`src/rtl/bmu_pkg.sv`:
```
// bmu_pkg: shared types and widths for the BMU arbiter slice.
package bmu_pkg;
    localparam int AP_W       = 42;
    localparam int DEF_DATA_W = 32;

    // Decoded ALU/BMU op packet; one-hot op flags followed by extended control bits.
    typedef struct packed {
        logic                land;
        logic                lor;
        logic                lxor;
        logic                sll;
        logic                srl;
        logic                sra;
        logic                ror;
        logic                rol;
        logic                add;
        logic                sub;
        logic [AP_W-11:0]    ext;
    } rtl_alu_pkt_t;
endpackage

```
`src/rtl/bmu_arbiter_if.sv`:
```
// bmu_arbiter_if: requester request/response ports plus the BMU drive/return bus.
interface bmu_arbiter_if
    import bmu_pkg::*;
#(
    parameter int NUM_REQ = 2,
    parameter int DATA_W  = DEF_DATA_W
);
    logic [NUM_REQ-1:0]             reqValid, reqReady, reqCsrRen;
    rtl_alu_pkt_t [NUM_REQ-1:0]     reqAp;
    logic [NUM_REQ-1:0][DATA_W-1:0] reqA, reqB, reqCsrRdata;
    logic [NUM_REQ-1:0]             rspValid, rspReady, rspError;
    logic [NUM_REQ-1:0][DATA_W-1:0] rspResult;
    logic                           bmuValidIn, bmuCsrRenIn, bmuError;
    rtl_alu_pkt_t                   bmuAp;
    logic [DATA_W-1:0]              bmuAIn, bmuBIn, bmuCsrRdataIn, bmuResultFf;

    modport master (
        output reqValid, reqAp, reqA, reqB, reqCsrRen, reqCsrRdata, rspReady, bmuResultFf, bmuError,
        input  reqReady, rspValid, rspResult, rspError, bmuValidIn, bmuAp, bmuAIn, bmuBIn, bmuCsrRenIn, bmuCsrRdataIn
    );
    modport slave (
        input  reqValid, reqAp, reqA, reqB, reqCsrRen, reqCsrRdata, rspReady, bmuResultFf, bmuError,
        output reqReady, rspValid, rspResult, rspError, bmuValidIn, bmuAp, bmuAIn, bmuBIn, bmuCsrRenIn, bmuCsrRdataIn
    );
endinterface

```
`src/rtl/bmu_rr_arbiter.sv`:
```
// bmu_rr_arbiter: round-robin one-hot grant starting at the pointer; pointer moves past each winner.
module bmu_rr_arbiter #(
    parameter int N = 2,
    parameter int W = 1
) (
    input  logic         clk,
    input  logic         rst,
    input  logic [N-1:0] i_eligible,
    output logic [N-1:0] o_grant,
    output logic [W-1:0] o_grant_idx,
    output logic         o_grant_vld
);
    logic [W-1:0] r_ptr, w_hi, w_lo;
    logic         w_hi_vld;

    // Descending scan leaves the lowest eligible index at/after the pointer in w_hi, overall lowest in w_lo.
    always_comb begin
        w_hi        = '0;
        w_lo        = '0;
        w_hi_vld    = 1'b0;
        o_grant_vld = 1'b0;
        for (int i = N - 1; i >= 0; i--) begin
            if (i_eligible[W'(i)] && W'(i) >= r_ptr) begin
                w_hi     = W'(i);
                w_hi_vld = 1'b1;
            end
            if (i_eligible[W'(i)]) begin
                w_lo        = W'(i);
                o_grant_vld = 1'b1;
            end
        end
        o_grant_idx = w_hi_vld ? w_hi : w_lo;
        o_grant     = o_grant_vld ? N'(1) << o_grant_idx : '0;
    end

    always_ff @(posedge clk) begin
        if (rst)
            r_ptr <= '0;
        else if (o_grant_vld)
            r_ptr <= (o_grant_idx == W'(N - 1)) ? '0 : o_grant_idx + 1'b1;
    end
endmodule

```
`src/rtl/bmu_arbiter.sv`:
```
// bmu_arbiter: shares one BMU across NUM_REQ requesters with round-robin issue,
// tag tracking across the BMU latency and a single response slot per requester.
module bmu_arbiter
    import bmu_pkg::*;
#(
    parameter int NUM_REQ = 2,
    parameter int DATA_W  = DEF_DATA_W,
    parameter int BMU_LAT = 1
) (
    input logic          clk,
    input logic          rst,
    bmu_arbiter_if.slave bus
);
    localparam int TAG_W = (NUM_REQ > 1) ? $clog2(NUM_REQ) : 1;
    typedef logic [TAG_W-1:0] tag_t;

    logic [NUM_REQ-1:0] w_credit, w_eligible, w_grant, w_ret;
    logic               w_grant_vld;
    tag_t               w_grant_idx;
    logic [NUM_REQ-1:0] r_in_flight, r_rsp_valid;
    logic [BMU_LAT:0]   r_pipe_vld;
    tag_t [BMU_LAT:0]   r_pipe_tag;
    logic               r_bmu_vld, r_bmu_csr_ren;
    rtl_alu_pkt_t       r_bmu_ap;
    logic [DATA_W-1:0]  r_bmu_a, r_bmu_b, r_bmu_csr_rdata;

    // One outstanding op per requester, the response slot included; a draining slot frees credit at once.
    assign w_credit     = ~r_in_flight & (~r_rsp_valid | bus.rspReady);
    assign w_eligible   = rst ? '0 : bus.reqValid & w_credit;
    assign bus.reqReady = w_grant;

    bmu_rr_arbiter #(.N(NUM_REQ), .W(TAG_W)) u_rr (
        .clk         (clk),
        .rst         (rst),
        .i_eligible  (w_eligible),
        .o_grant     (w_grant),
        .o_grant_idx (w_grant_idx),
        .o_grant_vld (w_grant_vld)
    );

    always_ff @(posedge clk) begin
        if (rst) begin
            r_bmu_vld       <= 1'b0;
            r_bmu_ap        <= '0;
            r_bmu_a         <= '0;
            r_bmu_b         <= '0;
            r_bmu_csr_ren   <= 1'b0;
            r_bmu_csr_rdata <= '0;
        end else begin
            r_bmu_vld <= w_grant_vld;
            r_bmu_ap  <= w_grant_vld ? bus.reqAp[w_grant_idx] : '0;
            if (w_grant_vld) begin
                r_bmu_a         <= bus.reqA[w_grant_idx];
                r_bmu_b         <= bus.reqB[w_grant_idx];
                r_bmu_csr_ren   <= bus.reqCsrRen[w_grant_idx];
                r_bmu_csr_rdata <= bus.reqCsrRdata[w_grant_idx];
            end
        end
    end

    assign bus.bmuValidIn    = r_bmu_vld;
    assign bus.bmuAp         = r_bmu_ap;
    assign bus.bmuAIn        = r_bmu_a;
    assign bus.bmuBIn        = r_bmu_b;
    assign bus.bmuCsrRenIn   = r_bmu_csr_ren;
    assign bus.bmuCsrRdataIn = r_bmu_csr_rdata;

    // Tag pipe exit lines up with the cycle bmuResultFf holds that op's result.
    always_ff @(posedge clk) begin
        if (rst) begin
            r_in_flight <= '0;
            r_rsp_valid <= '0;
            r_pipe_vld  <= '0;
            r_pipe_tag  <= '0;
        end else begin
            r_in_flight <= w_grant | (r_in_flight & ~w_ret);
            r_rsp_valid <= w_ret | (r_rsp_valid & ~bus.rspReady);
            r_pipe_vld  <= {r_pipe_vld[BMU_LAT-1:0], w_grant_vld};
            r_pipe_tag  <= {r_pipe_tag[BMU_LAT-1:0], w_grant_idx};
        end
    end

    assign bus.rspValid = r_rsp_valid;

    for (genvar g = 0; g < NUM_REQ; g++) begin : g_slot
        logic [DATA_W-1:0] r_result;
        logic              r_error;
        assign w_ret[g] = r_pipe_vld[BMU_LAT] && r_pipe_tag[BMU_LAT] == tag_t'(g);
        always_ff @(posedge clk) begin
            if (rst) begin
                r_result <= '0;
                r_error  <= 1'b0;
            end else if (w_ret[g]) begin
                r_result <= bus.bmuResultFf;
                r_error  <= bus.bmuError;
            end
        end
        assign bus.rspResult[g] = r_result;
        assign bus.rspError[g]  = r_error;
    end
endmodule

```
`src/flat_wrapper.sv`:
```
// flat-port wrapper written by rule: the top's interface ports become plain ports
module bmu_arbiter_flat import bmu_pkg::*;
#(
    parameter int NUM_REQ = 2,
    parameter int DATA_W  = DEF_DATA_W,
    parameter int BMU_LAT = 1
)
  (clk, rst, bus_reqValid, bus_reqAp, bus_reqA, bus_reqB, bus_reqCsrRen, bus_reqCsrRdata, bus_rspReady, bus_bmuResultFf, bus_bmuError, bus_reqReady, bus_rspValid, bus_rspResult, bus_rspError, bus_bmuValidIn, bus_bmuAp, bus_bmuAIn, bus_bmuBIn, bus_bmuCsrRenIn, bus_bmuCsrRdataIn);
  bmu_arbiter_if #(.NUM_REQ(NUM_REQ), .DATA_W(DATA_W)) bus_i ();
  input logic clk;
  input logic rst;
  input wire logic [$bits(bus_i.reqValid)-1:0] bus_reqValid;
  input wire logic [$bits(bus_i.reqAp)-1:0] bus_reqAp;
  input wire logic [$bits(bus_i.reqA)-1:0] bus_reqA;
  input wire logic [$bits(bus_i.reqB)-1:0] bus_reqB;
  input wire logic [$bits(bus_i.reqCsrRen)-1:0] bus_reqCsrRen;
  input wire logic [$bits(bus_i.reqCsrRdata)-1:0] bus_reqCsrRdata;
  input wire logic [$bits(bus_i.rspReady)-1:0] bus_rspReady;
  input wire logic [$bits(bus_i.bmuResultFf)-1:0] bus_bmuResultFf;
  input wire logic [$bits(bus_i.bmuError)-1:0] bus_bmuError;
  output wire logic [$bits(bus_i.reqReady)-1:0] bus_reqReady;
  output wire logic [$bits(bus_i.rspValid)-1:0] bus_rspValid;
  output wire logic [$bits(bus_i.rspResult)-1:0] bus_rspResult;
  output wire logic [$bits(bus_i.rspError)-1:0] bus_rspError;
  output wire logic [$bits(bus_i.bmuValidIn)-1:0] bus_bmuValidIn;
  output wire logic [$bits(bus_i.bmuAp)-1:0] bus_bmuAp;
  output wire logic [$bits(bus_i.bmuAIn)-1:0] bus_bmuAIn;
  output wire logic [$bits(bus_i.bmuBIn)-1:0] bus_bmuBIn;
  output wire logic [$bits(bus_i.bmuCsrRenIn)-1:0] bus_bmuCsrRenIn;
  output wire logic [$bits(bus_i.bmuCsrRdataIn)-1:0] bus_bmuCsrRdataIn;
  assign bus_i.reqValid = bus_reqValid;
  assign bus_i.reqAp = bus_reqAp;
  assign bus_i.reqA = bus_reqA;
  assign bus_i.reqB = bus_reqB;
  assign bus_i.reqCsrRen = bus_reqCsrRen;
  assign bus_i.reqCsrRdata = bus_reqCsrRdata;
  assign bus_i.rspReady = bus_rspReady;
  assign bus_i.bmuResultFf = bus_bmuResultFf;
  assign bus_i.bmuError = bus_bmuError;
  assign bus_reqReady = bus_i.reqReady;
  assign bus_rspValid = bus_i.rspValid;
  assign bus_rspResult = bus_i.rspResult;
  assign bus_rspError = bus_i.rspError;
  assign bus_bmuValidIn = bus_i.bmuValidIn;
  assign bus_bmuAp = bus_i.bmuAp;
  assign bus_bmuAIn = bus_i.bmuAIn;
  assign bus_bmuBIn = bus_i.bmuBIn;
  assign bus_bmuCsrRenIn = bus_i.bmuCsrRenIn;
  assign bus_bmuCsrRdataIn = bus_i.bmuCsrRdataIn;
  bmu_arbiter #(.NUM_REQ(NUM_REQ), .DATA_W(DATA_W), .BMU_LAT(BMU_LAT)) u_core (.clk(clk), .rst(rst), .bus(bus_i));
endmodule
```
`config.mk`:
```
export PLATFORM = asap7
export DESIGN_NAME = bmu_arbiter_flat
export DESIGN_NICKNAME = d
export VERILOG_FILES = /design/src/rtl/bmu_pkg.sv /design/src/rtl/bmu_arbiter_if.sv /design/src/rtl/bmu_rr_arbiter.sv /design/src/rtl/bmu_arbiter.sv /design/src/flat_wrapper.sv
export SDC_FILE = /design/constraint.sdc
export NUM_CORES = 1
export LEC_CHECK = 0
export ABC_CLOCK_PERIOD_IN_PS = 465
export BUFFER_PORTS_ARGS = -buffer_cell BUFx4_ASAP7_75t_R
export CELL_PAD_IN_SITES_DETAIL_PLACEMENT = 1
export CELL_PAD_IN_SITES_GLOBAL_PLACEMENT = 1
export CORE_ASPECT_RATIO = 1.75
export CORE_MARGIN = 2.5
export CORE_UTILIZATION = 34
export CORNER = BC
export DETAILED_ROUTE_END_ITERATION = 12
export PLACE_DENSITY = 0.94
export SLEW_MARGIN = 40
export SYNTH_ARGS = -nofsm -noshare
export SYNTH_HDL_FRONTEND = slang
export SYNTH_SLANG_ARGS = --single-unit
```
`constraint.sdc`:
```
# times in ps, capacitances in fF
create_clock -name clk -period 465 [get_ports clk]
set_input_delay 69.75 -clock clk [delete_from_list [all_inputs] [get_ports clk]]
set_output_delay 69.75 -clock clk [all_outputs]
set_load 1 [all_outputs]
```
# ---- After elaboration in Yosys (flattened, before gate mapping)
# Index checks and enable logic that the tools add are counted.
dict set report word_totals {
  reg_bits 213
  input_bits 317
  out_inout_bits 210
  elab_cells 43
}
dict set report op_classes {
  muxes 3
  n_bitwise 13
  n_reduce_logical 3
}
# op n
set ops {}
lappend ops {{bitwise AND 2 bit} 2}
lappend ops {{NOT 1 bit} 4}
lappend ops {{NOT 2 bit} 2}
lappend ops {{two-way mux 1 bit} 3}
lappend ops {{bitwise AND 1 bit} 2}
lappend ops {{logical AND 1 bit} 2}
lappend ops {{bitwise OR 1 x 2 -> 2 bit} 1}
lappend ops {{bitwise OR 2 bit} 1}
lappend ops {{OR reduction 2 bit} 1}
lappend ops {{bitwise OR 1 bit} 1}

# ---- Logic depth before layout (Yosys ltp)
# Gate-level depths: netlist of the first run.
dict set report depth {
  depth_word 8
  depth_mapped 6
  mapped_depth_nobuf 3
}

# ---- By module
# From an unflattened synthesis of the first run, not the netlist that was laid out.
dict set report unflattened {
  hier_cells 1188
  area_unflattened_um2 142.359
}
# mod instances cells_each area_each_um2 seq_area_each_um2
set modules_own_cells {}
lappend modules_own_cells {bmu_arbiter 1 1183 142.024 62.111}
lappend modules_own_cells {bmu_rr_arbiter 1 5 0.335 0.000}

# ---- Worst setup path before layout of the first run
# OpenSTA, ideal clock, no wires.
dict set report synth_path {
  kind {input-to-output}
  start {in bus_reqValid[0]}
  end {out bus_reqReady[0]}
  arrival_time_ps 160.3
  required_time_ps 395.2
  slack_ps 235.0
  path_stages 5
  path_buffers 3
  cell_sequence {OA211x2 BUFx6f BUFx2 AND2x2 BUFx2}
}
dict set report synth_between {
  elab_chain_len 4
}
# element line_no
set synth_rtl {}
lappend synth_rtl {{start: declaration} flat_wrapper.sv:12} ;# input wire logic [$bits(bus_i.reqValid)-1:0] bus_reqValid;
lappend synth_rtl {{bitwise AND 1 bit} bmu_arbiter.sv:29} ;# assign w_eligible = rst ? '0 : bus.reqValid & w_credit;
lappend synth_rtl {{two-way mux 1 bit} bmu_arbiter.sv:29}
lappend synth_rtl {{two-way mux 1 bit} bmu_rr_arbiter.sv:27} ;# if (i_eligible[W'(i)]) begin
lappend synth_rtl {{named net u_core.u_rr.o_grant_vld} bmu_rr_arbiter.sv:11} ;# output logic o_grant_vld
lappend synth_rtl {{two-way mux 1 bit} bmu_rr_arbiter.sv:33} ;# o_grant = o_grant_vld ? N'(1) << o_grant_idx : '0;
lappend synth_rtl {{end: declaration} flat_wrapper.sv:21} ;# output wire logic [$bits(bus_i.reqReady)-1:0] bus_reqReady;
# The timed path passes the listed nets, and every way through them passes these cells.

# ---- Final worst setup path of the first run
dict set report layout_path {
  start {reg u_core.r_in_flight[0]}
  end {reg u_core.r_bmu_csr_rdata[21] (netlist: u_core.bus.bmuCsrRdataIn[21])}
}
dict set report layout_between {
  elab_chain_len 5
}
# element line_no
set layout_rtl {}
lappend layout_rtl {{start: declaration} bmu_arbiter.sv:20} ;# logic [NUM_REQ-1:0] r_in_flight, r_rsp_valid;
lappend layout_rtl {{start signal: assignment} bmu_arbiter.sv:76} ;# r_in_flight <= w_grant | (r_in_flight & ~w_ret);
lappend layout_rtl {{NOT 1 bit} bmu_arbiter.sv:28} ;# assign w_credit = ~r_in_flight & (~r_rsp_valid | bus.rspReady);
lappend layout_rtl {{bitwise AND 1 bit} bmu_arbiter.sv:28}
lappend layout_rtl {{bitwise AND 1 bit} bmu_arbiter.sv:29}
lappend layout_rtl {{two-way mux 1 bit} bmu_arbiter.sv:29}
lappend layout_rtl {{two-way mux 1 bit} bmu_rr_arbiter.sv:27}
lappend layout_rtl {{end signal: assignment} bmu_arbiter.sv:56} ;# r_bmu_csr_rdata <= bus.reqCsrRdata[w_grant_idx];
lappend layout_rtl {{end: declaration} bmu_arbiter.sv:25} ;# logic [DATA_W-1:0] r_bmu_a, r_bmu_b, r_bmu_csr_rdata;
# No other way between the ends.
# A chain may end at the register's enable or synchronous reset.

==> results.txt, run 1 <==
pwr dens = 11,500 mW/mm^2
placed cells = 1,222
final hold violation count = 0
vias in the first global route = 7,645
Setup-failing EPs final = 0
Clock Pin Slew Worst Setup and Hold Paths = 12 ps
pins over their slew limit = 0
Total Wirelength = 3470 um
Post-route DRC = 0
Yosys reg bits = 177
post-route ant nets = 0
kind of critical path = register to register
core area = 282 um^2
Post-Syn Area = 97.8 um^2
FP Rows = 82
Tcrit/Tclk final = 55.1%
crit path max fanout = 71
final clock skew = 4.47 ps
ant diodes = 0
Gate power share = 19.8%
RSZ-0062 raised after global routing = false
crit-path cells = OA211x2, BUFx6f, BUFx16f, OR2x2, OA211x2
TritonRoute pass-1 iters = 4
Post-Syn Area per Cell = 0.129 um^2
die area = 489 um^2
critical path required time = 520 ps
initial drt markers = 190
IO Pins = 527
Psw = 0.376 mW
Worst setup EP type = register
clock sink total = 177
DIE HEIGHT = 27.4 um
hold buffer count at cts = 0
Die W = 17.8 um
most frequent CP cell = OA211x2
Total GRT Usage = 8.36%
leakage power = 95.9 nW
hpwl dp = 2760 um
CTS buffer count = 17
Fin Setup TNS = 0 ps
Final GP Congestion = 0.549
status = complete, no violations
fmax = 3910 MHz
Worst Setup Start Kind = register
post-route setup slack = 209 ps
Layout Nets = 1,397
CTS resizes = 0
Critical-path top delay cell = DFFHQNx1
worst path arrival time = 311 ps
Rel. slew slack = 50.1%
Pint = 1.25 mW
synth warn = 1
switch share = 23.0%
CTS H-tree lvls = 4
first-pass GRT wire length = 4900 um
Place WS = 180 ps
max incr delay on CP = 49 ps
fill count = 1,840
Peak VDD IR = 3880 uV
P&R area growth vs syn = 44.8%
min Tclk post-route = 256 ps
post-route non-filler standard cell count = 1,254
flop-to-flop setup slack = 209 ps
largest net degree at the start of global routing = 175
Bufs on Longest Clock Path = 2
clock power share = 40.4%
Root Buffer = BUFx8
max cap viols = 0
Yosys cell types = 17
Post-CTS Setup Inserts = 0
Avg WL per Cell = 2.76 um
Seq pwr share = 39.9%
commonest non-fill, non-tap cell in the layout = BUFx4
Worst-Skew Late Latency = 60 ps
global route total overflow = 0
post-synthesis sequential area ratio = 52.8%
via density per instance = 6.08
most frequent cells in the layout = BUFx4, INVx1, DFFHQNx1
Port Buffers = 352
fraction of layout instances using a drive strength above 1 = 60.1%
TritonCTS clock tree = built
routed via count = 7,620
Post-Syn Instances = 757
Initial Util = 34.7%
overall power = 1.63 mW
worst hold path class = primary input to register
Slew @ Worst Pin = 160 ps
==> critical path, delay by kind of cell, from the launching register on <==
kind                   cells  cell delay (ps)
buffers and inverters      2               58
DFF                        1               49
AOI/OAI and AO/OA          2               64
and+or+nand+nor            1               35
==> final timing paths <==
kind,end,from,cells past startpoint
max,u_core.bus.bmuCsrRdataIn[21],u_core.r_in_flight[0],5
min,u_core.bus.bmuAp[13],bus_reqAp[13],2
max reg2reg,u_core.bus.bmuCsrRdataIn[21],u_core.r_in_flight[0],5
min reg2reg,u_core.r_pipe_vld[1],u_core.r_pipe_vld[0],1
==> power groups by stage <==
stage	clock network, mW	registers [mW]	logic, mW
3_5_place_dp	0	0.666	0.322
6_report	0.658	0.650	0.322
2_1_floorplan	0	0.664	0.184
3_3_place_gp	0	0.665	0.317
4_1_cts	0.667	0.651	0.324
5_1_grt	0.682	0.651	0.338
==> layer usage <==
metal  wire length (um)  GRT usage [%]  up-vias
M2                 1030           13.3     3932
M3                 1390           13.9      581
M4                  743           9.82      171
M6                    0              0        2
M1                    -              -     2930
M5                  300           5.07        4
M7                    0              0        -
==> synth_stat cells <==
cell	count	area share [%]
INVx1	178	8.0
AOI21x1	1	0.12
AO21x1	1	0.089
OA21x2	1	0.10
BUFx6f	6	0.89
AND2x2	4	0.36
AND3x1	42	3.8
OR2x2	130	12
BUFx12f	1	0.27
BUFx2	78	5.8
OA211x2	130	16
NOR2x1	2	0.18
TIELOx1	1	0.045
DFFHQNx1	177	53
BUFx3	3	0.27
OR3x1	1	0.089
NAND3x1	1	0.16
==> sequential cells by signal, indices dropped and copies added, names as in the netlist <==
| name | cells |
|---|---|
| u_core.bus.bmuAp | 42 |
| u_core.bus.bmuAIn | 32 |
| u_core.bus.bmuBIn | 32 |
| u_core.bus.bmuCsrRdataIn | 32 |
| u_core.g_slot.r_result | 32 |
| u_core.bus.rspValid | 2 |
| u_core.r_pipe_vld | 2 |
| u_core.bus.bmuCsrRenIn | 1 |
| u_core.g_slot.r_error | 1 |
| u_core.r_in_flight | 1 |
==> layout make-up <==
cell class | instances | area [um^2] | area share [%]
Multi-Input combinational cell | 313 | 31.4 | 22.2
Timing Repair Buffer | 359 | 37.4 | 26.4
Clock inverter | 5 | 0.496 | 0.350
Tie cell | 34 | 1.49 | 1.05
Sequential cell | 177 | 51.6 | 36.4
Clock buffer | 24 | 6.63 | 4.68
Tap cell | 164 | 4.78 | 3.38
Inverter | 178 | 7.80 | 5.51
==> through the flow <==
step / utilization [%] / area, um^2 / hold slack (ps)
after global placement: 47.3 / 134 / 36.5
after CTS: 49.9 / 141 / 20.6
after global routing: 50.2 / 142 / 20.7
final: 50.2 / 142 / 24.0
after detailed placement: 47.3 / 134 / 36.6
after floorplan: - / 99.3 / 35.6
==> cell families after synthesis <==
| logic type | share of synthesized area, % |
|---|---|
| flip-flops | 52.8 |
| AO/OA/AOI/OAI | 15.8 |
| buffers and inverters | 15.2 |
| other | 0.0447 |
| AND/OR/NAND/NOR | 16.2 |
Note: power is estimated with default switching activity, not from simulation.
==> inputs of run 2 (changes only) <==
--- a/config.mk
+++ b/config.mk
@@ -5,16 +5,16 @@
 export SDC_FILE = /design/constraint.sdc
 export NUM_CORES = 1
 export LEC_CHECK = 0
-export ABC_CLOCK_PERIOD_IN_PS = 465
+export ABC_CLOCK_PERIOD_IN_PS = 240
 export BUFFER_PORTS_ARGS = -buffer_cell BUFx4_ASAP7_75t_R
 export CELL_PAD_IN_SITES_DETAIL_PLACEMENT = 1
 export CELL_PAD_IN_SITES_GLOBAL_PLACEMENT = 1
 export CORE_ASPECT_RATIO = 1.75
 export CORE_MARGIN = 2.5
-export CORE_UTILIZATION = 34
+export CORE_UTILIZATION = 31
 export CORNER = BC
 export DETAILED_ROUTE_END_ITERATION = 12
-export PLACE_DENSITY = 0.94
+export PLACE_DENSITY = 0.87
 export SLEW_MARGIN = 40
 export SYNTH_ARGS = -nofsm -noshare
 export SYNTH_HDL_FRONTEND = slang
==> constraint.sdc (replaced) <==
# times in ps, capacitances in fF
create_clock -name clk -period 240 [get_ports clk]
set_input_delay 36 -clock clk [delete_from_list [all_inputs] [get_ports clk]]
set_output_delay 36 -clock clk [all_outputs]
set_load 1 [all_outputs]
==> results.txt, run 2 (synthesis results as in run 1) <==
final hold violation count = 0
routed via count = 8,429
FP Rows = 86
overall power = 3.25 mW
Bufs on Longest Clock Path = 2
TritonCTS clock tree = built
vias in the first global route = 8,274
Final GP Congestion = 0.551
most frequent cells in the layout = BUFx4, INVx1, DFFHQNx1
Slew @ Worst Pin = 162 ps
area of the multi-input gates = 31.4 um^2
min Tclk post-route = 227 ps
leakage power = 102 nW
fin area = 153 um^2
Clock Pin Slew Worst Setup and Hold Paths = 11 ps
post-route ant nets = 0
ant diodes = 0
Initial Util = 31.6%
Worst-Skew Late Latency = 59 ps
critical path required time = 204 ps
Worst path top cell family by delay = flip-flops
clock sink total = 177
first-pass GRT wire length = 5280 um
CTS buffer count = 17
fraction of layout instances using a drive strength above 1 = 65.3%
max reg flops = 42
Post-route DRC = 0
Tcrit/Tclk final = 94.7%
Die W = 18.4 um
Placed Area = 134 um^2
largest net degree at the start of global routing = 84
Port Buffers = 352
pins over their slew limit = 0
Peak VDD IR = 8690 uV
crit-path cells = OA211x2, AND2x2, BUFx4
worst path arrival time = 191 ps
Worst setup EP type = primary output
Post-CTS Setup Inserts = 0
max incr delay on CP = 49 ps
WP buf/inv = 1
final clock skew = 4.47 ps
TritonRoute pass-1 iters = 4
die area = 525 um^2
crit path max fanout = 5
CTS H-tree lvls = 4
Fin Setup TNS = 0 ps
Root Buffer = BUFx8
global route total overflow = 0
Worst Setup Start Kind = register
commonest non-fill, non-tap cell in the layout = BUFx4
Total GRT Usage = 8.37%
status = complete, no violations
wl on M2 = 1310 um
P&R area growth vs syn = 56.5%
fmax = 4400 MHz
hpwl dp = 2770 um
Avg WL per Cell = 2.74 um
M3 wire len = 1680 um
fill count = 2,092
initial drt markers = 178
Rel. slew slack = 49.5%
sequential cell area = 51.6 um^2
DIE HEIGHT = 28.5 um
max cap viols = 0
Setup-failing EPs final = 0
Critical-path top delay cell = DFFHQNx1
IO Pins = 527
RSZ-0062 raised after global routing = false
kind of critical path = register to primary output
pwr dens = 21,200 mW/mm^2
M4 routed WL = 642 um
Total Wirelength = 3900 um
worst hold path class = primary input to register
Layout Nets = 1,557
core area = 310 um^2
via density per instance = 5.92
## run 2: timing repair
| item | in CTS | in global routing |
|---|---|---|
| hold buffers | 112 | 44 |
| endpoints found under the hold margin | 107 | 44 |
| resized for setup | 0 | 0 |
## run 2: final cells by class
class	count	area share [%]
Tap cell	172	3.28
Inverter	178	5.10
Multi-Input combinational cell	313	20.5
Tie cell	34	0.972
Sequential cell	177	33.7
Clock buffer	26	4.48
Clock inverter	5	0.295
Timing Repair Buffer	519	31.6
## run 2: path summary, 6_finish.rpt
path,start,to,slack (ps),cells after the start
worst max-delay path,u_core.r_in_flight[0],bus_reqReady[0],13,3
worst min-delay path,bus_reqAp[11],u_core.bus.bmuAp[11],2,3
worst min register to register,u_core.r_pipe_vld[0],u_core.r_pipe_vld[1],36,1
worst max register to register,u_core.r_in_flight[0],u_core.bus.bmuAIn[12],47,4
## run 2: worst reg2reg max path: cells and delay by family, from the launching register on
kind	cells	stage delay, ps
compound gates	2	70
simple gates	1	36
buf+inv	1	34
flops	1	49
## run 2: routing by layer
| layer | vias up | global-route usage [%] |
|---|---|---|
| M5 | 4 | 3.82 |
| M7 | - | 0 |
| M3 | 616 | 15.3 |
| M6 | 0 | 0 |
| M1 | 3252 | - |
| M2 | 4403 | 14.9 |
| M4 | 154 | 7.46 |
## run 2: per-stage QoR
step	instances	util (%)	setup WS, ps	hold WS, ps
2_1_floorplan	790	-	63.4	30.7
3_3_place_gp	1237	43.4	45.2	36.8
3_5_place_dp	1237	43.4	44.7	37.7
4_1_cts	1380	48.4	8.49	0.0256
5_1_grt	1424	49.4	3.96	0.0531
6_report	1424	49.4	12.7	2.38
## run 2: report_power, final
group,leakage [nW],switching (mW),internal (mW)
Clock,7.12,0.482,0.824
Combinational,66.5,0.247,0.437
Sequential,28.7,0.0280,1.23
Total,102,0.757,2.49
==> inputs of run 3 (changes only) <==
--- a/config.mk
+++ b/config.mk
@@ -5,16 +5,16 @@
 export SDC_FILE = /design/constraint.sdc
 export NUM_CORES = 1
 export LEC_CHECK = 0
-export ABC_CLOCK_PERIOD_IN_PS = 240
+export ABC_CLOCK_PERIOD_IN_PS = 186
 export BUFFER_PORTS_ARGS = -buffer_cell BUFx4_ASAP7_75t_R
 export CELL_PAD_IN_SITES_DETAIL_PLACEMENT = 1
 export CELL_PAD_IN_SITES_GLOBAL_PLACEMENT = 1
 export CORE_ASPECT_RATIO = 1.75
 export CORE_MARGIN = 2.5
-export CORE_UTILIZATION = 31
+export CORE_UTILIZATION = 28
 export CORNER = BC
 export DETAILED_ROUTE_END_ITERATION = 12
-export PLACE_DENSITY = 0.87
+export PLACE_DENSITY = 0.84
 export SLEW_MARGIN = 40
 export SYNTH_ARGS = -nofsm -noshare
 export SYNTH_HDL_FRONTEND = slang
==> constraint.sdc (replaced) <==
# times in ps, capacitances in fF
create_clock -name clk -period 186 [get_ports clk]
set_input_delay 18.6 -clock clk [delete_from_list [all_inputs] [get_ports clk]]
set_output_delay 18.6 -clock clk [all_outputs]
set_load 1 [all_outputs]
==> results.txt, run 3 (synthesis results as in run 1) <==
pwr dens = 25,900 mW/mm^2
fmax = 5460 MHz
GRT M2 Usage = 14.9%
pins over their slew limit = 0
Critical-path top delay cell = DFFHQNx1
M4 routed WL = 747 um
worst path arrival time = 165 ps
vias in the first global route = 9,117
IO Pins = 527
global route total overflow = 0
crit-path cells = OA211x2, AND2x4, BUFx4
FP Rows = 90
RSZ-0062 raised after global routing = true
critical path required time = 167 ps
Bufs on Longest Clock Path = 2
Worst-Skew Late Latency = 62 ps
M3 wire len = 2060 um
post-route ant nets = 0
Tcrit/Tclk final = 98.5%
Worst Setup Start Kind = register
Post-route DRC = 0
M3 usage = 16.0%
commonest non-fill, non-tap cell in the layout = BUFx2
Placed Area = 136 um^2
clock sink total = 177
Avg WL per Cell = 2.71 um
Die W = 19.1 um
fin area = 171 um^2
TritonCTS clock tree = built
P&R area growth vs syn = 74.6%
core area = 341 um^2
hpwl dp = 2830 um
max reg flops = 42
Final GP Congestion = 0.542
Port Buffers = 352
Slew @ Worst Pin = 60.4 ps
min Tclk post-route = 183 ps
first-pass GRT wire length = 5830 um
Worst setup EP type = primary output
fraction of layout instances using a drive strength above 1 = 70.4%
most frequent cells in the layout = BUFx2, BUFx4, INVx1, DFFHQNx1
CTS H-tree lvls = 4
Setup-failing EPs final = 0
Place WS = 12.9 ps
status = complete, no violations
DIE HEIGHT = 29.7 um
routed via count = 9,669
max incr delay on CP = 41 ps
via density per instance = 5.86
Peak VDD IR = 10,500 uV
Layout Nets = 1,774
Rel. slew slack = 81.1%
Total GRT Usage = 8.43%
post-route setup slack = 2.79 ps
final clock skew = 6.76 ps
final hold violation count = 0
TritonRoute pass-1 iters = 4
wl on M2 = 1460 um
Root Buffer = BUFx8
leakage power = 114 nW
M4 Resource Use GR = 7.53%
largest net degree at the start of global routing = 50
max cap viols = 0
Total Wirelength = 4470 um
ant diodes = 0
Clock Pin Slew Worst Setup and Hold Paths = 13 ps
CTS buffer count = 17
Initial Util = 28.7%
worst hold path class = primary input to register
die area = 569 um^2
kind of critical path = register to primary output
Fin Setup TNS = 0 ps
overall power = 4.43 mW
gr busiest metal = M3
initial drt markers = 166
crit path max fanout = 3
## run 3: area by class of cell
| cell class | instances | area, um^2 |
|---|---|---|
| clock inverter | 12 | 2.08 |
| clock buffer | 20 | 6.42 |
| timing repair buffer | 736 | 64.7 |
| fill | 2356 | 170 |
| tap | 180 | 5.25 |
| sequential | 177 | 51.6 |
| tie | 34 | 1.49 |
| inverter | 178 | 7.80 |
| multi-input combinational | 313 | 31.5 |
## run 3: what timing repair did
action | 4_1_cts | 5_1_grt
gates resized for setup | 0 | 2
endpoints found under the setup margin | 1 | 1
pin swaps | 1 | 0
setup buffers | 1 | 0
endpoints found under the hold margin | 176 | 68
hold buffers | 259 | 103
## run 3: metrics by stage
step,std cells,utilization (%),hold slack [ps]
after global routing,1650,50.1,2.18
after global placement,1255,39.8,35.8
after CTS,1547,47.8,-19.2
final,1650,50.1,6.37
after detailed placement,1255,39.8,35.4
after floorplan,790,-,13.3
## run 3: routing by layer
layer	vias to the layer above	part of all wire, %
M1	3687	-
M2	5083	33
M3	740	46
M4	159	17
M5	0	4.5
M6	0	0
M7	-	0
## run 3: worst max-delay path, delay by kind of cell, from the launching register on
| kind | cells | cell delay [ps] |
|---|---|---|
| and+or+nand+nor | 1 | 15 |
| buffers and inverters | 1 | 19 |
| DFF | 1 | 41 |
| AOI/OAI and AO/OA | 1 | 28 |
## run 3: worst paths after layout
path | endpoint | slack [ps] | startpoint | cells past startpoint
max | bus_reqReady[0] | 3 | u_core.bus.rspValid[0] | 3
min | u_core.bus.bmuAIn[8] | 6 | bus_reqA[8] | 4
max reg2reg | u_core.bus.bmuAIn[16] | 4 | u_core.bus.rspValid[0] | 5
min reg2reg | u_core.r_pipe_vld[1] | 38 | u_core.r_pipe_vld[0] | 1
## run 3: report_power, final
| part | internal [mW] | leakage [nW] | switching (mW) | total [mW] |
|---|---|---|---|---|
| clock | 1.06 | 7.79 | 0.736 | 1.80 |
| combinational | 0.641 | 77.5 | 0.359 | 1.00 |
| sequential | 1.59 | 28.7 | 0.0356 | 1.62 |
| total | 3.29 | 114 | 1.13 | 4.42 |
